The PDK used here is IHP SG13G2 with a modified .lib file: the timing, capacitance and power values were changed, while the .lef, .gds and wire RC files are unchanged. All results below are for the modified .lib, and differ from what the original PDK gives.

--- config.mk ---
export PLATFORM = ihp-sg13g2
export DESIGN_NAME = la_ioringctrl
export DESIGN_NICKNAME = d
export VERILOG_FILES = /design/src/rtl/la_ioringctrl.sv
export SDC_FILE = /design/constraint.sdc
export NUM_CORES = 1
export LEC_CHECK = 0
export ABC_AREA = 0
export BUFFER_PORTS_ARGS = -buffer_cell sg13g2_buf_2
export CAP_MARGIN = 20
export CORE_MARGIN = 20
export CORE_UTILIZATION = 40
export CTS_CLUSTER_SIZE = 8
export DETAILED_ROUTE_END_ITERATION = 10
export LIB_FILES = /design/modified/sg13g2_stdcell_typ_1p20V_25C.lib
export PLACE_DENSITY = 0.58
export RECOVER_POWER = 25
export SLEW_MARGIN = 25
export SYNTH_ARGS = -nofsm -noshare
export SYNTH_HDL_FRONTEND = slang
export SYNTH_SLANG_ARGS = --single-unit
--- constraint.sdc ---
create_clock -name clk -period 3.5 [get_ports clk]
set_clock_uncertainty 0.1 [all_clocks]
set_input_delay 0.7 -clock clk [delete_from_list [all_inputs] [get_ports clk]]
set_output_delay 0.7 -clock clk [all_outputs]
set_load 0.05 [all_outputs]
--- src/rtl/la_ioringctrl.sv ---
// la_ioringctrl: IO ring power-on sequencer and serial configuration loader.
module la_ioringctrl #(
  parameter int RINGW  = 8,
  parameter int CFGW   = 16,
  parameter int NWORDS = 4,
  parameter int SETTLE = 64,
  parameter int CLKDIV = 2
) (
  input  logic             clk,
  input  logic             nreset,
  input  logic             start,
  input  logic             shutdown,
  input  logic             cfg_valid,
  input  logic [CFGW-1:0]  cfg_data,
  output logic             cfg_ready,
  output logic             busy,
  output logic             done,
  output logic [RINGW-1:0] ioring
);
  localparam int CW = $clog2((SETTLE > CLKDIV ? SETTLE : CLKDIV) + 1);
  localparam int BW = $clog2(CFGW + 1);
  localparam int WW = $clog2(NWORDS + 1);
  typedef enum logic [2:0] {S_IDLE, S_ENABLE, S_LOAD, S_LATCH, S_RELEASE, S_DONE, S_OFF} state_t;
  state_t          r_state;
  logic [CW-1:0]   r_cnt;
  logic [BW-1:0]   r_bit;
  logic [WW-1:0]   r_word;
  logic [CFGW-1:0] r_shreg;
  logic            r_en, r_sclk, r_sdata, r_latch, r_iso, r_rdy, r_busy, r_done;
  always_ff @(posedge clk or negedge nreset) begin
    if (!nreset) begin
      r_state <= S_IDLE;
      r_cnt   <= '0;
      r_bit   <= '0;
      r_word  <= '0;
      r_shreg <= '0;
      r_en    <= 1'b0;
      r_sclk  <= 1'b0;
      r_sdata <= 1'b0;
      r_latch <= 1'b0;
      r_iso   <= 1'b1;
      r_rdy   <= 1'b0;
      r_busy  <= 1'b0;
      r_done  <= 1'b0;
    end else if (r_state != S_IDLE && r_state != S_OFF && shutdown) begin
      // isolate first; ring_en drops one cycle later in S_OFF
      r_state <= S_OFF;
      r_iso   <= 1'b1;
      r_sclk  <= 1'b0;
      r_sdata <= 1'b0;
      r_latch <= 1'b0;
      r_rdy   <= 1'b0;
      r_busy  <= 1'b0;
      r_done  <= 1'b0;
    end else begin
      case (r_state)
        S_IDLE: if (start) begin
          r_state <= S_ENABLE;
          r_en    <= 1'b1;
          r_busy  <= 1'b1;
          r_cnt   <= '0;
        end
        S_ENABLE: if (r_cnt == CW'(SETTLE - 1)) begin
          r_state <= S_LOAD;
          r_rdy   <= 1'b1;
          r_word  <= '0;
        end else r_cnt <= r_cnt + 1'b1;
        S_LOAD: if (r_rdy) begin
          if (cfg_valid) begin
            r_rdy   <= 1'b0;
            r_sdata <= cfg_data[CFGW-1];
            r_shreg <= cfg_data << 1;
            r_cnt   <= '0;
            r_bit   <= '0;
          end
        end else if (r_cnt != CW'(CLKDIV - 1)) r_cnt <= r_cnt + 1'b1;
        else begin
          r_cnt  <= '0;
          r_sclk <= !r_sclk;
          // a bit ends when sclk returns low
          if (r_sclk) begin
            if (r_bit != BW'(CFGW - 1)) begin
              r_bit   <= r_bit + 1'b1;
              r_sdata <= r_shreg[CFGW-1];
              r_shreg <= r_shreg << 1;
            end else begin
              r_sdata <= 1'b0;
              if (r_word == WW'(NWORDS - 1)) begin
                r_state <= S_LATCH;
                r_latch <= 1'b1;
              end else begin
                r_word <= r_word + 1'b1;
                r_rdy  <= 1'b1;
              end
            end
          end
        end
        S_LATCH: if (r_cnt != CW'(CLKDIV - 1)) r_cnt <= r_cnt + 1'b1;
        else begin
          r_latch <= 1'b0;
          r_iso   <= 1'b0;
          r_state <= S_RELEASE;
        end
        S_RELEASE: begin
          r_state <= S_DONE;
          r_done  <= 1'b1;
          r_busy  <= 1'b0;
        end
        S_DONE: r_state <= S_DONE;
        S_OFF: begin
          r_en    <= 1'b0;
          r_state <= S_IDLE;
        end
        default: r_state <= S_IDLE;
      endcase
    end
  end
  assign cfg_ready = r_rdy;
  assign busy      = r_busy;
  assign done      = r_done;
  always_comb begin
    ioring      = '0;
    ioring[4:0] = {r_iso, r_latch, r_sdata, r_sclk, r_en};
  end
endmodule
--- ihp-sg13g2_excerpts/config.mk ---
# From ihp-sg13g2/config.mk (excerpt)
# The design's config.mk overrides what is set with ?=.
export DONT_USE_CELLS += \
sg13g2_lgcp_1 \
sg13g2_sighold \
sg13g2_slgcp_1 \
sg13g2_dfrbp_2
export CORE_MARGIN ?= 17.5
export PLACE_DENSITY ?= 0.65
export MIN_ROUTING_LAYER    ?= Metal2
export MAX_ROUTING_LAYER    ?= Metal5
--- ihp-sg13g2_excerpts/tech.lef ---
# From ihp-sg13g2/lef/sg13g2_tech.lef (excerpt)
LAYER Metal1
  TYPE ROUTING ;
  DIRECTION HORIZONTAL ;
  PITCH 0.42 ;
  WIDTH 0.16 ;
END Metal1
LAYER Metal2
  TYPE ROUTING ;
  DIRECTION VERTICAL ;
  PITCH 0.48 ;
  WIDTH 0.20 ;
END Metal2
LAYER Metal3
  TYPE ROUTING ;
  DIRECTION HORIZONTAL ;
  PITCH 0.42 ;
  WIDTH 0.20 ;
END Metal3
LAYER Metal4
  TYPE ROUTING ;
  DIRECTION VERTICAL ;
  PITCH 0.48 ;
  WIDTH 0.20 ;
END Metal4
LAYER Metal5
  TYPE ROUTING ;
  DIRECTION HORIZONTAL ;
  PITCH 0.42 ;
  WIDTH 0.20 ;
END Metal5
# From ihp-sg13g2/lef/sg13g2_stdcell.lef (excerpt)
SITE CoreSite
  CLASS CORE ;
  SIZE 0.48 BY 3.78 ;
END CoreSite
--- ihp-sg13g2_excerpts/setRC.tcl ---
# From ihp-sg13g2/setRC.tcl (excerpt)
# kohm/um and pF/um, for estimates until the routed wires are extracted.
set_layer_rc -layer Metal2 -resistance 2.53519E-03 -capacitance 1.69121E-04
set_layer_rc -layer Metal3 -resistance 1.54329E-03 -capacitance 1.82832E-04
set_layer_rc -layer Metal4 -resistance 6.31424E-04 -capacitance 1.66454E-04
set_layer_rc -layer Metal5 -resistance 6.84051E-04 -capacitance 8.57431E-05
set_wire_rc -signal -resistance 2.07259E-03 -capacitance 1.73072E-04
set_wire_rc -clock -resistance 2.48603E-03 -capacitance 1.44812E-04
--- ihp-sg13g2_excerpts/modified/cells.lib ---
/* modified .lib (not the original values) */
/* An excerpt, not the whole library; the values are the modified ones that the flow read. Cells:
   for some kinds of gate, the type with the most instances after synthesis of run 1. It also covers
   part of the worst setup path after layout of run 1. Delay tables are given for some arcs of that
   path, cut to the rows and columns near its slews and loads. Of an arc's conditions, only those
   that set its delay on the path are kept. The other tables are samples, cut to their first index
   points. Other cells, attributes and tables are omitted. */
/* /design/modified/sg13g2_stdcell_typ_1p20V_25C.lib (modified) */
library (sg13g2_stdcell_typ_1p20V_25C) {
  delay_model : table_lookup;
  capacitive_load_unit (1,pf);
  leakage_power_unit : "1pW";
  time_unit : "1ns";
  voltage_unit : "1V";
  input_threshold_pct_fall : 50;
  input_threshold_pct_rise : 50;
  nom_voltage : 1.2;
  output_threshold_pct_fall : 50;
  output_threshold_pct_rise : 50;
  slew_lower_threshold_pct_fall : 20;
  slew_lower_threshold_pct_rise : 20;
  slew_upper_threshold_pct_fall : 80;
  slew_upper_threshold_pct_rise : 80;
  power_lut_template (POWER_7x7ds1) {
    variable_1 : input_transition_time;
    variable_2 : total_output_net_capacitance;
  }
  lu_table_template (TIMING_DELAY_7x7ds1) {
    variable_1 : input_net_transition;
    variable_2 : total_output_net_capacitance;
  }
  power_lut_template (passive_POWER_7x1ds1) {
    variable_1 : input_transition_time;
  }
  cell (sg13g2_a21oi_1) {
    area : 9.072;
    cell_leakage_power : 87.0025;
    pin (Y) {
      direction : "output";
      function : "!((A1*A2)+B1)";
      max_capacitance : 0.3;
    }
    pin (A1) {
      direction : "input";
      capacitance : 0.00319476;
    }
    pin (A2) {
      direction : "input";
      capacitance : 0.00323246;
    }
    pin (B1) {
      direction : "input";
      capacitance : 0.00305099;
    }
  }
  cell (sg13g2_a221oi_1) {
    area : 14.5152;
    pin (Y) {
      direction : "output";
      function : "!((A1*A2)+(B1*B2)+C1)";
      max_capacitance : 0.3;
      timing () {
        related_pin : "C1";
        timing_sense : negative_unate;
        timing_type : combinational;
        when : "(!A1 * !A2 * B1 * !B2)";
        cell_rise (TIMING_DELAY_7x7ds1) {
          index_1 ("0.0966, 0.174, 0.3294");
          index_2 ("0.001, 0.0234");
          values ( \
            "0.0847717, 0.247171", \
            "0.103827, 0.277635", \
            "0.130338, 0.33606" \
          );
        }
      }
    }
    pin (A1) {
      direction : "input";
      capacitance : 0.00314454;
    }
    pin (A2) {
      direction : "input";
      capacitance : 0.00318262;
    }
    pin (B1) {
      direction : "input";
      capacitance : 0.0031;
    }
    pin (B2) {
      direction : "input";
      capacitance : 0.00320183;
    }
    pin (C1) {
      direction : "input";
      capacitance : 0.00302725;
    }
  }
  cell (sg13g2_and2_1) {
    area : 9.072;
    cell_leakage_power : 121.097;
    pin (X) {
      direction : "output";
      function : "(A*B)";
      max_capacitance : 0.3;
      timing () {
        related_pin : "A";
        timing_sense : positive_unate;
        timing_type : combinational;
        cell_rise (TIMING_DELAY_7x7ds1) {
          index_1 ("0.0186, 0.0966, 0.174");
          index_2 ("0.001, 0.0234");
          values ( \
            "0.0556899, 0.113469", \
            "0.0827292, 0.141326", \
            "0.100473, 0.159764" \
          );
        }
      }
    }
    pin (A) {
      direction : "input";
      capacitance : 0.00272054;
    }
    pin (B) {
      direction : "input";
      capacitance : 0.00271365;
    }
  }
  cell (sg13g2_buf_1) {
    area : 7.2576;
    cell_leakage_power : 59.5712;
    pin (X) {
      direction : "output";
      function : "A";
      max_capacitance : 0.3;
      timing () {
        related_pin : "A";
        timing_sense : positive_unate;
        timing_type : combinational;
        cell_rise (TIMING_DELAY_7x7ds1) {
          index_1 ("0.174, 0.3294");
          index_2 ("0.039, 0.0648, 0.108");
          values ( \
            "0.207913, 0.277691, 0.394258", \
            "0.2388, 0.308263, 0.424694" \
          );
        }
        cell_fall (TIMING_DELAY_7x7ds1) {
          index_1 ("0.0186, 0.0966");
          index_2 ("0.001, 0.0234, 0.039, 0.0648");
          values ( \
            "0.0511174, 0.104654, 0.138491, 0.194163", \
            "0.0829169, 0.137872, 0.171772, 0.227489" \
          );
        }
      }
    }
    pin (A) {
      direction : "input";
      capacitance : 0.00226339;
    }
  }
  cell (sg13g2_dfrbpq_1) {
    area : 48.9888;
    cell_leakage_power : 331.835;
    pin (Q) {
      direction : "output";
      function : "IQ";
      max_capacitance : 0.3;
      timing () {
        related_pin : "CLK";
        timing_sense : non_unate;
        timing_type : rising_edge;
        cell_rise (TIMING_DELAY_7x7ds1) {
          index_1 ("0.0186, 0.0966");
          index_2 ("0.001, 0.0234, 0.039");
          values ( \
            "0.19539, 0.276945, 0.33109", \
            "0.242354, 0.324627, 0.378918" \
          );
        }
      }
    }
    pin (CLK) {
      direction : "input";
      capacitance : 0.0034344;
      internal_power () {
        rise_power (passive_POWER_7x1ds1) {
          index_1 ("0.0186, 0.0966");
          values ( \
            "0.0109363, 0.0105539" \
          );
        }
      }
    }
    pin (D) {
      direction : "input";
      capacitance : 0.00176033;
    }
    pin (RESET_B) {
      direction : "input";
      capacitance : 0.00630746;
    }
    ff (IQ,IQN) {
      clear : "RESET_B'";
      clocked_on : "CLK";
      next_state : "D";
    }
  }
  cell (sg13g2_inv_1) {
    area : 5.4432;
    cell_leakage_power : 35.9118;
    pin (Y) {
      direction : "output";
      function : "!(A)";
      max_capacitance : 0.3;
      timing () {
        related_pin : "A";
        timing_sense : negative_unate;
        timing_type : combinational;
        cell_rise (TIMING_DELAY_7x7ds1) {
          index_1 ("0.0966, 0.174, 0.3294");
          index_2 ("0.039, 0.0648");
          values ( \
            "0.194746, 0.275665", \
            "0.238698, 0.323127", \
            "0.312348, 0.41053" \
          );
        }
      }
    }
    pin (A) {
      direction : "input";
      capacitance : 0.00278143;
    }
  }
  cell (sg13g2_mux2_1) {
    area : 18.144;
    cell_leakage_power : 174.901;
    pin (X) {
      direction : "output";
      function : "(!S*A0)+(S*A1)";
      max_capacitance : 0.3;
      internal_power () {
        related_pin : "S";
        rise_power (POWER_7x7ds1) {
          index_1 ("0.0186, 0.0966");
          index_2 ("0.001, 0.0234");
          values ( \
            "0.00907677, 0.00945737", \
            "0.00898543, 0.00934673" \
          );
        }
      }
    }
    pin (A0) {
      direction : "input";
      capacitance : 0.00336447;
    }
    pin (A1) {
      direction : "input";
      capacitance : 0.00349038;
    }
    pin (S) {
      direction : "input";
      capacitance : 0.00611088;
    }
  }
  cell (sg13g2_mux2_2) {
    area : 19.9584;
    pin (X) {
      direction : "output";
      function : "(!S*A0)+(S*A1)";
      max_capacitance : 0.6;
      timing () {
        related_pin : "S";
        timing_sense : negative_unate;
        timing_type : combinational;
        when : "(A0 * !A1)";
        cell_fall (TIMING_DELAY_7x7ds1) {
          index_1 ("0.174, 0.3294, 0.6408");
          index_2 ("0.001, 0.0468, 0.078");
          values ( \
            "0.248964, 0.3402, 0.384288", \
            "0.284509, 0.375694, 0.41956", \
            "0.336388, 0.427402, 0.471766" \
          );
        }
      }
    }
    pin (A0) {
      direction : "input";
      capacitance : 0.00335422;
    }
    pin (A1) {
      direction : "input";
      capacitance : 0.00347908;
    }
    pin (S) {
      direction : "input";
      capacitance : 0.00610104;
    }
  }
  cell (sg13g2_nand2_1) {
    area : 7.2576;
    cell_leakage_power : 59.3093;
    pin (Y) {
      direction : "output";
      function : "!(A*B)";
      max_capacitance : 0.3;
    }
    pin (A) {
      direction : "input";
      capacitance : 0.00398258;
    }
    pin (B) {
      direction : "input";
      capacitance : 0.00410981;
    }
  }
  cell (sg13g2_nand3_1) {
    area : 9.072;
    pin (Y) {
      direction : "output";
      function : "!(A*B*C)";
      max_capacitance : 0.3;
      timing () {
        related_pin : "B";
        timing_sense : negative_unate;
        timing_type : combinational;
        cell_fall (TIMING_DELAY_7x7ds1) {
          index_1 ("0.0966, 0.174, 0.3294, 0.6408");
          index_2 ("0.001, 0.0234");
          values ( \
            "0.090403, 0.254294", \
            "0.109938, 0.290257", \
            "0.136278, 0.351721", \
            "0.172776, 0.451085" \
          );
        }
      }
    }
    pin (A) {
      direction : "input";
      capacitance : 0.00397408;
    }
    pin (B) {
      direction : "input";
      capacitance : 0.0041531;
    }
    pin (C) {
      direction : "input";
      capacitance : 0.00411125;
    }
  }
  cell (sg13g2_nor2_1) {
    area : 7.2576;
    cell_leakage_power : 39.8033;
    pin (Y) {
      direction : "output";
      function : "!(A+B)";
      max_capacitance : 0.3;
      timing () {
        related_pin : "A";
        timing_sense : negative_unate;
        timing_type : combinational;
        cell_rise (TIMING_DELAY_7x7ds1) {
          index_1 ("0.0186, 0.0966, 0.174");
          index_2 ("0.001, 0.0234, 0.039");
          values ( \
            "0.0453037, 0.18675, 0.283712", \
            "0.0708594, 0.220363, 0.317651", \
            "0.0847454, 0.249692, 0.34822" \
          );
        }
      }
    }
    pin (A) {
      direction : "input";
      capacitance : 0.00425695;
    }
    pin (B) {
      direction : "input";
      capacitance : 0.00408668;
    }
  }
  cell (sg13g2_o21ai_1) {
    area : 9.072;
    cell_leakage_power : 67.1192;
    pin (Y) {
      direction : "output";
      function : "!((A1+A2)*B1)";
      max_capacitance : 0.3;
      timing () {
        related_pin : "A1";
        timing_sense : negative_unate;
        timing_type : combinational;
        cell_rise (TIMING_DELAY_7x7ds1) {
          index_1 ("0.0186, 0.0966, 0.174");
          index_2 ("0.001, 0.0234");
          values ( \
            "0.0487943, 0.163248", \
            "0.0696043, 0.186903", \
            "0.0831353, 0.207148" \
          );
        }
      }
      internal_power () {
        related_pin : "B1";
        rise_power (POWER_7x7ds1) {
          index_1 ("0.0186, 0.0966");
          index_2 ("0.001, 0.0234");
          values ( \
            "0.00195054, 0.00254204", \
            "0.0017739, 0.00227019" \
          );
        }
      }
    }
    pin (A1) {
      direction : "input";
      capacitance : 0.00333783;
    }
    pin (A2) {
      direction : "input";
      capacitance : 0.00330719;
    }
    pin (B1) {
      direction : "input";
      capacitance : 0.00317753;
    }
  }
  cell (sg13g2_or4_2) {
    area : 16.3296;
    cell_leakage_power : 108.854;
    pin (X) {
      direction : "output";
      function : "(A+B+C+D)";
      max_capacitance : 0.6;
      timing () {
        related_pin : "A";
        timing_sense : positive_unate;
        timing_type : combinational;
        cell_rise (TIMING_DELAY_7x7ds1) {
          index_1 ("0.0186, 0.0966, 0.174");
          index_2 ("0.001, 0.0468");
          values ( \
            "0.0559547, 0.110403", \
            "0.0886313, 0.143259", \
            "0.112419, 0.168343" \
          );
        }
      }
    }
    pin (A) {
      direction : "input";
      capacitance : 0.00282471;
    }
    pin (B) {
      direction : "input";
      capacitance : 0.00274464;
    }
    pin (C) {
      direction : "input";
      capacitance : 0.00270985;
    }
    pin (D) {
      direction : "input";
      capacitance : 0.00261587;
    }
  }
  cell (sg13g2_tielo) {
    area : 7.2576;
    cell_leakage_power : 48.0138;
    pin (L_LO) {
      direction : "output";
      function : "0";
    }
  }
  cell (sg13g2_xnor2_1) {
    area : 14.5152;
    cell_leakage_power : 144.128;
    pin (Y) {
      direction : "output";
      function : "!(A^B)";
      max_capacitance : 0.3;
      timing () {
        related_pin : "A";
        timing_sense : non_unate;
        timing_type : combinational;
        cell_rise (TIMING_DELAY_7x7ds1) {
          index_1 ("0.0186, 0.0966");
          index_2 ("0.001, 0.0234, 0.039");
          values ( \
            "0.0435169, 0.149132, 0.221078", \
            "0.0655502, 0.174866, 0.247103" \
          );
        }
      }
    }
    pin (A) {
      direction : "input";
      capacitance : 0.0053407;
    }
    pin (B) {
      direction : "input";
      capacitance : 0.00483389;
    }
  }
}
The following results are with the modified .lib, not the original.
# Word-level counts from Yosys, hierarchy flattened

Index checks and enable logic that the tools add are counted.

Register bits after elaboration: 42
Input port bits: 21
Output and inout port bits: 11
Logic and storage cells: 151

Add/subtract/negate cells: 3
Equality and inequality tests: 35
Muxes and demuxes: 70
Bitwise logic cells: 1
Reduce and logical (&&, ||, !) cells: 29

Operators by type and width:

| kind                                           | number |
|---|---|
| two-way mux 16 bit                             | 5 |
| two-way mux 3 bit                              | 15 |
| two-way mux 7 bit                              | 6 |
| != test 3 bit (second input constant)          | 11 |
| two-way mux 1 bit                              | 32 |
| case mux 7 bit (4 select lines)                | 1 |
| two-way mux 5 bit                              | 5 |
| != test 2 bit (second input constant)          | 12 |
| AND reduction 8 bit                            | 2 |
| case mux 3 bit (5 select lines)                | 1 |
| nonzero test 3 bit                             | 5 |
| nonzero test 2 bit                             | 7 |
| AND reduction 6 bit                            | 2 |
| == test 3 x 2 -> 1 bit (second input constant) | 3 |
| == test 3 bit (second input constant)          | 3 |
| case mux 1 bit (2 select lines)                | 4 |
| adder 7 x 1 -> 7 bit (second input constant)   | 1 |
| == test 7 x 6 -> 1 bit (second input constant) | 1 |
| != test 7 x 1 -> 1 bit (second input constant) | 1 |
| AND reduction 7 bit                            | 1 |
| case mux 3 bit (2 select lines)                | 1 |
| AND reduction 2 bit                            | 3 |
| AND reduction 3 bit                            | 2 |
| adder 5 x 1 -> 5 bit (second input constant)   | 1 |
| other kinds (12)                               | 13 |

# Depth between registers and ports, before layout

Gate-level depths: netlist of run 1.

Depth after elaboration: 8
Mapped depth: 7
Depth with buffers taken out: 5

# Worst setup path after synthesis of run 1

OpenSTA, ideal clock, no wires.

Kind: in2reg
Start point: input shutdown
End point: register r_shreg[10]
Data arrival time: 1.645 ns
Setup slack: 1.600 ns
Cell stages on the path: 7
Buffers on the path: 3
Path through: buf_2 inv_1 nand3_1 a221oi_1 buf_4 buf_16 mux2_1

Cells in the longest elaborated chain, start to end: 3

RTL lines:

| item                                 | line | text |
|---|---|---|
| start: declaration                   | 12   | `input logic shutdown,` |
| logical AND 1 bit                    | 45   | `end else if (r_state != S_IDLE && r_state != S_OFF && shutdown) begin` |
| NOT 1 bit (no source line)           | --   |  |
| AND reduction 6 bit (no source line) | --   |  |
| end signal: assignment               | 72   | `r_shreg <= cfg_data << 1;` |
| end signal: assignment               | 85   | `r_shreg <= r_shreg << 1;` |
| end: declaration                     | 28   | `logic [CFGW-1:0] r_shreg;` |

Every way passes these cells.
A chain may end at the register's enable or synchronous reset.

# Worst setup path in the final report of run 1

Start point: input shutdown
End point: register r_shreg[4]

The elaborated chain is that of the path after synthesis.

# The excerpt's cells in the synthesized netlist of run 1

Instances and area:

| library cell                  | number | area of all instances (um^2) |
|---|---|---|
| dfrbpq_1                      | 41     | 2,008.5 |
| mux2_1                        | 24     | 435.5 |
| o21ai_1                       | 22     | 199.6 |
| inv_1                         | 19     | 103.4 |
| a21oi_1                       | 18     | 163.3 |
| nand2_1                       | 17     | 123.4 |
| buf_1                         | 15     | 108.9 |
| nor2_1                        | 14     | 101.6 |
| and2_1                        | 7      | 63.5 |
| nand3_1                       | 7      | 63.5 |
| mux2_2                        | 6      | 119.8 |
| a221oi_1                      | 4      | 58.1 |
| or4_2                         | 2      | 32.7 |
| xnor2_1                       | 1      | 14.5 |
| tielo                         | 1      | 7.3 |
| types not in the excerpt (20) | 76     | 912.3 |
| all cells                     | 274    | 4,515.7 |

# Cell delays on the worst setup path of the routed design of run 1

With extracted wires. A load is pins plus wire; the timer also models wire resistance, so a delay can differ from the table's value at that load.

Kind: in2reg
Input arrival: 0.7000 ns

Arc by arc:

| library cell | arc     | transitions  | input wire delay (ns) | input slew (ns) | fanout | output load (pF) | arc delay (ns) | output arrival (ns) |
|---|---|---|---|---|---|---|---|---|
| buf_1        | A -> X  | fall -> fall | 0.0000                | 0.0001          | 7      | 0.0315           | 0.1141         | 0.8141 |
| inv_1        | A -> Y  | fall -> rise | 0.0002                | 0.0999          | 7      | 0.0406           | 0.2013         | 1.0156 |
| nand3_1      | B -> Y  | rise -> fall | 0.0006                | 0.1942          | 4      | 0.0206           | 0.2746         | 1.2909 |
| a221oi_1     | C1 -> Y | fall -> rise | 0.0004                | 0.2335          | 3      | 0.0138           | 0.2205         | 1.5117 |
| buf_1        | A -> X  | rise -> rise | 0.0001                | 0.2255          | 8      | 0.0591           | 0.2714         | 1.7833 |
| mux2_2       | S -> X  | rise -> fall | 0.0014                | 0.2378          | 1      | 0.0038           | 0.2691         | 2.0537 |

Data arrival time: 2.0537 ns
Data required time: 3.4745 ns
Setup slack: 1.4207 ns

The following results are with the modified .lib, not the original.
==> summary.md, run 1 <==
| Metric | Value |
|---|---|
| # IOs | 32 |
| Endpoint type of the worst setup path | register |
| Wire length the detailed router placed on Metal2 | 4.10 mm |
| Unique masters post-synth | 35 |
| Class of the most critical hold timing path | register to register |
| CP Capture Point | r_shreg[4]$_DFFE_PN0P_ |
| Half-perimeter wire length after placement | 5.93 mm |
| Fin crit period | roughly 2.1 ns |
| Worst slew margin relative to its limit | between 80 and 90% |
| Number of storage elements in the synthesis netlist | 41 |
| Peak supply drop | 2.48 mV |
| Source of the worst register-to-register timing path | r_cnt[0]$_DFFE_PN0P_ |
| Post-layout instance area | 0.00487 mm² |
| Metal2 track utilization from global routing | 13.1% |
| Number of cells on the worst reg-to-reg path | 6 |
| Pins over their fanout limit | 0 |
| Remaining Overflow, GRT | 0 |
| Maximum number of pins on one net before global-route repair | 9 |
| Reg-to-Reg End | r_shreg[4]$_DFFE_PN0P_ |
| Critical setup path kind | primary input to register |
| Sequential fraction of the synthesis area | 44.5% |
| Via count of the first global-routing pass | 2179 |
| Detailed-route via count | between 2000 and 2500 |
| DRT Pass-1 Iters | 5 |
| Arrival time at the worst endpoint | 2.05 ns |
| Post-CTS setup buffer count | 0 |
| Antenna violations before repair | 0 |
| Total number of yosys warnings | 1 |
| Total clock sinks | 41 |
| Critical path peak fanout | 8 |
| Global router's overall resource usage | 5.17% |
| Total wire length after detailed routing | 7.78 mm |
| Final-layout fill cell count | between 600 and 700 |
| Row count | 27 |
| Leak | between 0.3 and 0.4 µW |
| Dpl ws | 1.22 ns |
| Post-cts sizing count | 0 |
| DIE HEIGHT | 146 µm |
| Final standard cell count with taps included and fillers excluded | 314 |
| Setup repair after global routing missed its margin | no |
| Diode insertion count for antenna repair | 0 |
| Detail Route Antenna Nets | 0 |
| Timing-limited maximum frequency | slightly below 500 MHz |
| Pin slew with the least headroom to its limit | 0.378 ns |
| Post-Synthesis Mean Instance Area | 16.5 µm² |
| Port Buffer Count | 28 |
| Register-to-Register Setup Slack | approximately 1.5 ns |
| Synthesized instance count | 274 |
| Total Metal3 wirelength after detailed routing | 3.46 mm |
| Routed WL per cell | 24.8 µm |
| Number of nets in the finished design | 330 |
| Fraction of layout instances using a drive strength above 1 | 17.2% |
| Metal4 GRT Util | 0% |
| Metal4 wire len | 222 µm |
| Startpoint type of the worst setup path | primary input |
| Setup-violating endpoint count in the final report | 0 |
| Run status | complete, no violations |
| Crit. Startpoint | shutdown |
| Flip-flop cell with the highest count after synthesis | dfrbpq_1 |
| Ratio of final minimum period to clock period | 59.4% |
| Post-Syn Area | 0.00452 mm² |
| Hold Vio Cnt, Final | 0 |
| Worst-path clk slew | roughly 0.050 ns |
| Clock latency on the worst-skew pair | 0.22 ns |
| Area of the core | 0.0108 mm² |
| H-Tree Level Count | 3 |
| Die span in x | ~150 µm |
| N_taps | 0 |
| Area post-placement | 0.00464 mm² |
| Most Used Layer, Global Route | Metal2 |
| Pwr/cell area | ~420 mW/mm² |
| Area growth from synthesis to final layout | 7.87% |
| Pins over their slew limit | 0 |
| DRC marker count from the first detailed-route iteration | 95 |
| Min setup slack post-route | ~1.4 ns |
| Count of unresolved DRC violations after routing | 0 |
| Required time reported for the critical path endpoint | about 3.5 ns |
| Hold bufs inserted after CTS | 0 |
| Final weighted congestion of routability-driven global placement | 0.470 |
| CTS tree | built |
| # placed instances | 298 |
| Setup tns final | 0 ns |
| Global routing usage on Metal3 | 8.17% |
| Initial standard-cell utilization of the core | 41.7% |
| Ratio of routed vias to standard cells | 6.40 |
| Worst hold slack after final layout | about 0.23 ns |
| CTS root buf | buf_4 |
| Die outline area | 0.0214 mm² |
| Maxcap violations | 0 |
| Cts bufs inserted | 9 |
| CTS Buffer Depth | 2 |
| Global-route wire length before repair | ~13 mm |
==> logic make-up after synthesis <==
group / synth area share, %
AOI/OAI and AO/OA: 13.8
xor gates and xnor gates: 0.321
buffers and inverters: 8.16
DFF: 44.5
muxes: 12.3
other: 0.161
and+or+nand+nor: 20.8
==> metrics by stage <==
stage	power, µW	util (%)
global placement	1680	42.9
floorplan	1570	-
detailed placement	1680	42.9
CTS	2040	45.0
global route	2140	45.0
finish	2030	45.0
==> flip-flops by register name, indices dropped and copies added (netlist names) <==
register	flops
r_cnt	7
r_sclk	1
r_sdata	1
r_en	1
r_shreg	15
busy	1
r_iso	1
done	1
r_state	3
r_bit	5
r_latch	1
cfg_ready	1
r_word	3
==> worst max-delay path, cell delays in order <==
cell and delay [ns]:
buf_1 0.11, inv_1 0.20, nand3_1 0.27, a221oi_1 0.22
buf_1 0.27, mux2_2 0.27
==> Yosys cell counts, types with 3 or more instances <==
| cell type | count | area, µm² |
|---|---|---|
| dfrbpq_1 | 41 | 2010 |
| mux2_1 | 24 | 435 |
| o21ai_1 | 22 | 200 |
| inv_1 | 19 | 103 |
| a21oi_1 | 18 | 163 |
| nand2_1 | 17 | 123 |
| buf_1 | 15 | 109 |
| nor2_1 | 14 | 102 |
| nor3_1 | 13 | 118 |
| a21o_1 | 9 | 114 |
| a22oi_1 | 8 | 86.8 |
| and2_1 | 7 | 63.5 |
| nand2b_1 | 7 | 63.5 |
| nand3_1 | 7 | 63.5 |
| mux2_2 | 6 | 120 |
| nand4_1 | 6 | 65.3 |
| nor2b_1 | 5 | 45.4 |
| a221oi_1 | 4 | 58.1 |
| buf_2 | 4 | 36.3 |
| nor4_1 | 4 | 43.5 |
| nand3b_1 | 3 | 38.1 |
==> cell type report <==
class,instances,area (µm²),share of cell area [%]
Sequential cell,41,2010,41.2
Multi-Input combinational cell,190,2130,43.8
Inverter,19,103,2.12
Clock buffer,16,232,4.77
Timing Repair Buffer,45,374,7.67
Tie cell,3,21.8,0.447
==> report_power, final <==
group          switching, µW  total [µW]  internal [µW]
combinational            384         703            319
clock                    124         351            226
sequential               111         972            860
==> metal layers <==
metal / vias to the layer above / part of all wire [%]
Metal1: 1071 / -
Metal2: 909 / 53
Metal3: 30 / 44
Metal4: 0 / 2.9
Metal5: - / 0
==> cell usage in the layout, fill, tap and decap left out <==
master,count
a22oi_1,8
nor2b_1,5
and2_1,7
nor4_1,4
mux2_2,6
nand2b_1,7
and4_1,2
a21oi_1,18
and4_2,1
and3_1,1
nand2_1,17
nor3_2,1
xnor2_1,1
nor4_2,1
or4_1,2
nand4_1,6
dfrbpq_1,41
buf_1,19
mux2_1,24
or4_2,2
a21o_1,9
inv_1,19
nand3_1,7
tielo,3
o21ai_1,22
buf_2,26
nor2_1,14
or3_1,2
buf_4,16
nor2b_2,1
nor3_1,13
a221oi_1,4
nand3b_1,3
or2_1,2
==> how the worst min path moves through the flow <==
stage                          start                     to  depth (start not counted)
2_1_floorplan  r_word[2]$_DFFE_PN0P_  r_word[2]$_DFFE_PN0P_                          2
6_report       r_word[2]$_DFFE_PN0P_  r_word[2]$_DFFE_PN0P_                          2
5_1_grt        r_word[2]$_DFFE_PN0P_  r_word[2]$_DFFE_PN0P_                          2
3_5_place_dp   r_word[2]$_DFFE_PN0P_  r_word[2]$_DFFE_PN0P_                          2
3_3_place_gp   r_word[2]$_DFFE_PN0P_  r_word[2]$_DFFE_PN0P_                          2
4_1_cts        r_word[2]$_DFFE_PN0P_  r_word[2]$_DFFE_PN0P_                          2
No activity file was read; power rests on OpenSTA's default activity.
==> inputs of run 2 (changes only) <==
- ABC_AREA: 0 -> 1
- clock period: 3.5 -> 2.1 ns (I/O delays scaled with it)
The following results are with the modified .lib, not the original.
==> summary.md, run 2 <==
| Metric | Value |
|---|---|
| Worst-path clk slew | 0.05 ns (about the same) |
| Post-Syn Area | 0.00430 mm² (was 0.00452 mm²) |
| Post-cts sizing count | 0 (unchanged) |
| Die span in x | 144 µm (was 146 µm) |
| Cts bufs inserted | 9 (unchanged) |
| Diode insertion count for antenna repair | 0 (unchanged) |
| # placed instances | 340 (was 298) |
| Number of cells on the worst reg-to-reg path | 9 (was 6) |
| Arrival time at the worst endpoint | 1.64 ns (was 2.05 ns) |
| Cell with the largest stage delay on the worst path | dfrbpq_1 (was nand3_1) |
| Final-layout fill cell count | 644 (was 675) |
| Setup-violating endpoint count in the final report | 0 (unchanged) |
| Global router's overall resource usage | 5.21% (was 5.17%) |
| Global-route wire length before repair | 12.1 mm (was 12.9 mm) |
| CTS tree | built (unchanged) |
| Sequential fraction of the synthesis area | 46.7% (was 44.5%) |
| Synth top area cells | dfrbpq_1 (47%), o21ai_1 (13%), nand2_1 (8.8%) (was dfrbpq_1 (44%), mux2_1 (9.6%), o21ai_1 (4.4%)) |
| Critical path peak fanout | 8 (unchanged) |
| Setup repair after global routing missed its margin | no (unchanged) |
| Proportion of netlist area held by the largest area contributor | 46.7% (was 44.5%) |
| Final standard cell count with taps included and fillers excluded | 356 (was 314) |
| Most common library cell in the layout ignoring fill and taps | o21ai_1 (was dfrbpq_1) |
| Area growth from synthesis to final layout | 10.8% (was 7.87%) |
| Top post-synthesis cells by count | o21ai_1 (60), nand2_1 (52), dfrbpq_1 (41) (was dfrbpq_1 (41), mux2_1 (24), o21ai_1 (22)) |
| Largest registers | r_shreg: 15 flops, r_cnt: 7 flops, r_bit: 5 flops (unchanged) |
| Flip-flop cell with the highest count after synthesis | dfrbpq_1 (unchanged) |
| Port Buffer Count | 28 (unchanged) |
| H-Tree Level Count | 3 (unchanged) |
| Total clock sinks | 41 (unchanged) |
| Longest individual stage delay on the worst path | 0.31 ns (was 0.27 ns) |
| Maxcap violations | 0 (unchanged) |
| Cells on Worst Hold Path | 2 (unchanged) |
| Class of the most critical hold timing path | register to register (unchanged) |
| Initial standard-cell utilization of the core | 42.4% (was 41.7%) |
| Antenna violations before repair | 0 (unchanged) |
| Number of storage elements in the synthesis netlist | 41 (unchanged) |
| Leading cell types in the layout, fill and taps excluded | o21ai_1 (60), nand2_1 (52), dfrbpq_1 (41) (was dfrbpq_1 (41), buf_2 (26), mux2_1 (24)) |
| Count of unresolved DRC violations after routing | 0 (unchanged) |
| Row count | 26 (was 27) |
| FF/Latch Area | 0.00201 mm² (unchanged) |
| Area of the core | 0.0101 mm² (was 0.0108 mm²) |
| Synthesized instance count | 306 (was 274) |
| CTS root buf | buf_4 (unchanged) |
| Detail Route Antenna Nets | 0 (unchanged) |
| Hold Vio Cnt, Final | 0 (unchanged) |
| Setup tns final | 0 ns (unchanged) |
| Pins over their slew limit | 0 (unchanged) |
| Post-Synthesis Mean Instance Area | 14.0 µm² (was 16.5 µm²) |
| Half-perimeter wire length after placement | 5.75 mm (was 5.93 mm) |
| Ratio of routed vias to standard cells | 5.55 (was 6.40) |
| Largest area contributor in the netlist | dfrbpq_1 (unchanged) |
| Multi-input logic area | 0.00189 mm² (was 0.00213 mm²) |
| Unique masters post-synth | 31 (was 35) |
| Number of nets in the finished design | 372 (was 330) |
| Final weighted congestion of routability-driven global placement | 0.476 (was 0.470) |
| Register bank with the most flops | r_shreg (unchanged) |
| CTS Buffer Depth | 2 (unchanged) |
| Peak supply drop | 6.39 mV (was 2.48 mV) |
| Hold bufs inserted after CTS | 0 (unchanged) |
| Startpoint type of the worst setup path | register (was primary input) |
| Total number of yosys warnings | 1 (unchanged) |
| DIE HEIGHT | 144 µm (was 146 µm) |
| Total wire length after detailed routing | 7.34 mm (was 7.78 mm) |
| Worst slew margin relative to its limit | 86.8% (was 84.9%) |
| Fraction of layout instances using a drive strength above 1 | 16.6% (was 17.2%) |
| Pwr/cell area | 683 mW/mm² (was 416 mW/mm²) |
| DRC marker count from the first detailed-route iteration | 137 (was 95) |
| Routed WL per cell | 20.6 µm (was 24.8 µm) |
| Ratio of final minimum period to clock period | 79.3% |
| Number of flip-flops in the largest register | 15 (unchanged) |
| Clock latency on the worst-skew pair | 0.22 ns (about the same) |
| N_taps | 0 (unchanged) |
| Run status | complete, no violations (unchanged) |
| Library cell with the highest instance count after synthesis | o21ai_1 (was dfrbpq_1) |
| Critical setup path kind | register to register (was primary input to register) |
| Detailed-route via count | 1977 (was 2010) |
| DRT Pass-1 Iters | 4 (was 5) |
| Die outline area | 0.0206 mm² (was 0.0214 mm²) |
| Maximum number of pins on one net before global-route repair | 9 (unchanged) |
| Pins over their fanout limit | 0 (unchanged) |
| Leak | 0.279 µW (was 0.313 µW) |
| Post-CTS setup buffer count | 0 (unchanged) |
| Remaining Overflow, GRT | 0 (unchanged) |
| Endpoint type of the worst setup path | register (unchanged) |
| Cell-by-cell trace of the critical path | nand2_2 > or3_1 > or3_1 > nor2_2 > inv_1 > o21ai_1 > buf_2 > nand2_1 > o21ai_1 (was buf_1 > inv_1 > nand3_1 > a221oi_1 > buf_1 > mux2_2) |
| Required time reported for the critical path endpoint | 2.07 ns (was 3.47 ns) |
| Via count of the first global-routing pass | 2111 (was 2179) |
| Fin crit period | 1.66 ns |
| Timing-limited maximum frequency | 601 MHz |
| Pin slew with the least headroom to its limit | 0.330 ns (was 0.378 ns) |
| # IOs | 32 (unchanged) |
[run 2: cell count changes in the layout (fill, tap and decap cells not counted), sizes merged, moves of 10 or more]
cell / delta
and2: +10
inv: +12
mux2: -30
nand2: +42
nor3: -12
o21ai: +38
[run 2: worst paths after layout]
path	start	end	slack, ns
max	r_cnt[1]$_DFFE_PN0P_	r_cnt[3]$_DFFE_PN0P_	0.44
min	r_latch$_DFFE_PN0P_	r_latch$_DFFE_PN0P_	0.23
max reg2reg	r_cnt[1]$_DFFE_PN0P_	r_cnt[3]$_DFFE_PN0P_	0.44
min reg2reg	r_latch$_DFFE_PN0P_	r_latch$_DFFE_PN0P_	0.23
max in group asynchronous	nreset	r_en$_DFFE_PN0P_	0.96
min in group asynchronous	nreset	r_shreg[11]$_DFFE_PN0P_	0.40
[run 2: critical path: cells and delay by family, from the launching register on]
kind            cells  cell delay, ns
buf+inv             2            0.27
flops               1            0.31
simple gates        5            0.53
compound gates      2            0.30
[run 2: cell type report]
class / count / area share, %
sequential: 41 / 42.2
multi-input combinational: 215 / 39.7
timing repair buffer: 50 / 8.69
clock buffer: 16 / 4.88
inverter: 31 / 4.08
tie: 3 / 0.457
[run 2: report_power, final]
| part | total [µW] | switching [µW] | internal (µW) |
|---|---|---|---|
| Clock | 589 | 212 | 377 |
| Combinational | 1130 | 694 | 434 |
| Sequential | 1540 | 138 | 1400 |
| Total | 3250 | 1040 | 2210 |
[run 2: per-layer routing]
layer	GRT usage [%]	vias to the layer above	routed length (µm)	part of all wire [%]
Metal5	0	-	0	0
Metal4	0	0	63	0.86
Metal3	8.62	12	3310	45
Metal2	12.7	849	3960	54
Metal1	-	1116	-	-
[run 2: cells by family (layout without fill, tap and decap cells)]
family                    count (synthesis)  after routing  synth area share, %
DFF                                      41             41                 46.7
xor gates and xnor gates                  2              2                0.675
AOI/OAI and AO/OA                        85             85                 18.0
other                                     1              3                0.169
buffers and inverters                    49             97                 9.08
and+or+nand+nor                         128            128                 25.3
[run 2: stage by stage]
stage               util (%)  worst slack [ns]  power [µW]  instance area [µm²]  hold WS, ns
CTS                     47.0             0.409        3290                 4760        0.234
global route            47.0             0.246        3450                 4760        0.263
global placement        44.7             0.478        2690                 4530        0.215
detailed placement      44.7             0.438        2690                 4530        0.217
floorplan                  -             0.679        2450                 4310        0.196
finish                  47.0             0.435        3250                 4760        0.231
==> inputs of run 3 (changes only) <==
- clock period: 2.1 -> 1.55 ns (I/O delays scaled with it)
The following results are with the modified .lib, not the original.
==> summary.md, run 3 (synthesis results as in run 2) <==
| Metric | Value |
|---|---|
| Register-to-Register Setup Slack | 0.11 ns (was 0.44 ns) |
| Final weighted congestion of routability-driven global placement | 0.479 (was 0.476) |
| Detailed-route via count | 2052 (was 1977) |
| Setup repair after global routing missed its margin | no (unchanged) |
| Required time reported for the critical path endpoint | 1.53 ns (was 2.07 ns) |
| Timing-limited maximum frequency | 695 MHz (was 601 MHz) |
| Register bank with the most flops | r_shreg (unchanged) |
| Total power after layout | 4490 µW (was 3250 µW) |
| Dpl ws | 0.0329 ns (was 0.438 ns) |
| Critical hold path startpoint | cfg_data[0] (was r_latch$_DFFE_PN0P_) |
| Antenna violations before repair | 0 (unchanged) |
| Longest individual stage delay on the worst path | 0.28 ns (was 0.31 ns) |
| Reg-to-Reg End | r_bit[0]$_DFFE_PN0P_ (was r_cnt[3]$_DFFE_PN0P_) |
| Global router's overall resource usage | 5.13% (was 5.21%) |
| Maximum number of pins on one net before global-route repair | 9 (unchanged) |
| Most common library cell in the layout ignoring fill and taps | o21ai_1 (unchanged) |
| Area of the core | 0.0101 mm² (unchanged) |
| Worst path top cell family by delay | simple AND/OR/NAND/NOR gates (unchanged) |
| Ratio of final minimum period to clock period | 92.8% (was 79.3%) |
| Source of the worst register-to-register timing path | r_cnt[4]$_DFFE_PN0P_ (was r_cnt[1]$_DFFE_PN0P_) |
| Initial standard-cell utilization of the core | 42.4% (unchanged) |
| Fin crit period | 1.44 ns (was 1.66 ns) |
| DIE HEIGHT | 144 µm (unchanged) |
| Die outline area | 0.0206 mm² (unchanged) |
| Final-layout fill cell count | 629 (was 644) |
| Hold-critical path endpoint | r_shreg[1]$_DFFE_PN0P_ (was r_latch$_DFFE_PN0P_) |
| Min setup slack post-route | 0.111 ns (was 0.435 ns) |
| Pins over their slew limit | 0 (unchanged) |
| Clock latency on the worst-skew pair | 0.23 ns (was 0.22 ns) |
| Cts bufs inserted | 9 (unchanged) |
| Setup-violating endpoint count in the final report | 0 (unchanged) |
| # IOs | 32 (unchanged) |
| CTS root buf | buf_4 (unchanged) |
| Startpoint type of the worst setup path | register (unchanged) |
| Ratio of routed vias to standard cells | 5.58 (was 5.55) |
| Pin slew with the least headroom to its limit | 0.266 ns (was 0.330 ns) |
| Largest registers | r_shreg: 15 flops, r_cnt: 7 flops, r_bit: 5 flops (unchanged) |
| CTS tree | built (unchanged) |
| Peak supply drop | 17.8 mV (was 6.39 mV) |
| Area growth from synthesis to final layout | 13.4% (was 10.8%) |
| Cell with the largest stage delay on the worst path | dfrbpq_1 (unchanged) |
| Maxcap violations | 0 (unchanged) |
| Remaining Overflow, GRT | 0 (unchanged) |
| Endpoint type of the worst setup path | register (unchanged) |
| Worst slew margin relative to its limit | 89.4% (was 86.8%) |
| Total stage count of the critical path | 10 (was 9) |
| Arrival time at the worst endpoint | 1.42 ns (was 1.64 ns) |
| Global-route wire length before repair | 11.8 mm (was 12.1 mm) |
| Setup tns final | 0 ns (unchanged) |
| Total clock sinks | 41 (unchanged) |
| Class of the most critical hold timing path | primary input to register (was register to register) |
| Run status | complete, no violations (unchanged) |
| DRT Pass-1 Iters | 4 (unchanged) |
| Number of nets in the finished design | 384 (was 372) |
| Hold bufs inserted after CTS | 0 (unchanged) |
| CTS Buffer Depth | 2 (unchanged) |
| Die span in x | 144 µm (unchanged) |
| Detail Route Antenna Nets | 0 (unchanged) |
| Leading cell types in the layout, fill and taps excluded | o21ai_1 (60), nand2_1 (51), dfrbpq_1 (38) (was o21ai_1 (60), nand2_1 (52), dfrbpq_1 (41)) |
| Fraction of layout instances using a drive strength above 1 | 18.5% (was 16.6%) |
| Pwr/cell area | 922 mW/mm² (was 683 mW/mm²) |
| Port Buffer Count | 28 (unchanged) |
| Hold Vio Cnt, Final | 0 (unchanged) |
| Row count | 26 (unchanged) |
| Via count of the first global-routing pass | 2087 (was 2111) |
| CP most frequent cell | or2_1 |
| Area post-placement | 0.00463 mm² (was 0.00453 mm²) |
| Count of unresolved DRC violations after routing | 0 (unchanged) |
| Half-perimeter wire length after placement | 5.75 mm (about the same) |
| Routed WL per cell | 20.1 µm (was 20.6 µm) |
| Post-layout instance area | 0.00487 mm² (was 0.00476 mm²) |
| DRC marker count from the first detailed-route iteration | 65 (was 137) |
| Final core occ | 48.1% (was 47.0%) |
| Number of flip-flops in the largest register | 15 (unchanged) |
| Cells on Worst Hold Path | 3 (was 2) |
| Leak | 0.277 µW (was 0.279 µW) |
| Worst-path clk slew | 0.05 ns (about the same) |
| Total buffers and inverters traversed by the critical path | 2 (unchanged) |
| Critical setup path kind | register to register (unchanged) |
| Number of cells on the worst reg-to-reg path | 10 (was 9) |
| Cell-by-cell trace of the critical path | or2_1 > or2_1 > or2_1 > o21ai_1 > nand2_2 > or2_1 > buf_1 > buf_1 > nand2_1 > o21ai_1 (was nand2_2 > or3_1 > or3_1 > nor2_2 > inv_1 > o21ai_1 > buf_2 > nand2_1 > o21ai_1) |
| Pins over their fanout limit | 0 (unchanged) |
| H-Tree Level Count | 3 (unchanged) |
| Diode insertion count for antenna repair | 0 (unchanged) |
| N_taps | 0 (unchanged) |
| Total wire length after detailed routing | 7.38 mm (was 7.34 mm) |
| Critical path peak fanout | 5 (was 8) |
run 3: changes by cell type in the layout (fill, tap and decap cells not counted), sizes merged:
cell / previous run / this run
buf: 66 / 78
run 3: stage by stage:
stage | hold WS, ns | cells
CTS | 0.153 | 367
global placement | 0.208 | 351
detailed placement | 0.211 | 351
floorplan | 0.196 | 308
global route | 0.146 | 368
finish | 0.162 | 368
run 3: worst max path at each step:
stage	startpoint	endpoint	slack, ns
floorplan	cfg_ready$_DFFE_PN0P_	r_cnt[1]$_DFFE_PN0P_	0.13
global placement	r_state[2]$_DFFE_PN0P_	r_state[1]$_DFFE_PN0P_	0.03
detailed placement	r_state[2]$_DFFE_PN0P_	r_state[1]$_DFFE_PN0P_	0.03
CTS	r_state[2]$_DFFE_PN0P_	r_state[1]$_DFFE_PN0P_	0.02
global route	r_cnt[4]$_DFFE_PN0P_	r_bit[1]$_DFFE_PN0P_	0.02
finish	r_cnt[4]$_DFFE_PN0P_	r_bit[0]$_DFFE_PN0P_	0.11
run 3: routing by layer:
layer	GRT usage [%]	vias to the layer above	share of wire [%]	wire length, µm
Metal5	0	-	0	0
Metal4	0	0	0.74	55
Metal3	8.76	20	47	3470
Metal2	12.1	898	52	3860
Metal1	-	1134	-	-
run 3: final cells by class:
cell class / instances / area (µm²) / share of cell area (%)
tie cells: 3 / 21.8 / 0.447
multi-input cells: 215 / 1900 / 38.9
flip-flops and latches: 41 / 2010 / 41.3
clock buffers: 16 / 232 / 4.77
repair buffers: 62 / 515 / 10.6
inverters: 31 / 194 / 3.98
run 3: power breakdown:
group | internal [µW] | total, µW | switching [µW]
Combinational | 638 | 1610 | 973
Clock | 511 | 802 | 291
Sequential | 1900 | 2080 | 176
run 3: worst register-to-register path, stage delays in order, from the launching register on:
cell      delay (ns)
dfrbpq_1        0.28
or2_1           0.09
or2_1           0.09
or2_1           0.11
o21ai_1         0.11
nand2_2         0.08
or2_1           0.09
buf_1           0.11
buf_1           0.13
nand2_1         0.07
o21ai_1         0.04
run 3: timing repair:
| item | 4_1_cts | 5_1_grt |
|---|---|---|
| endpoints found under the setup margin | 0 | 15 |
| gates resized for setup | 0 | 4 |
| setup buffers | 0 | 1 |
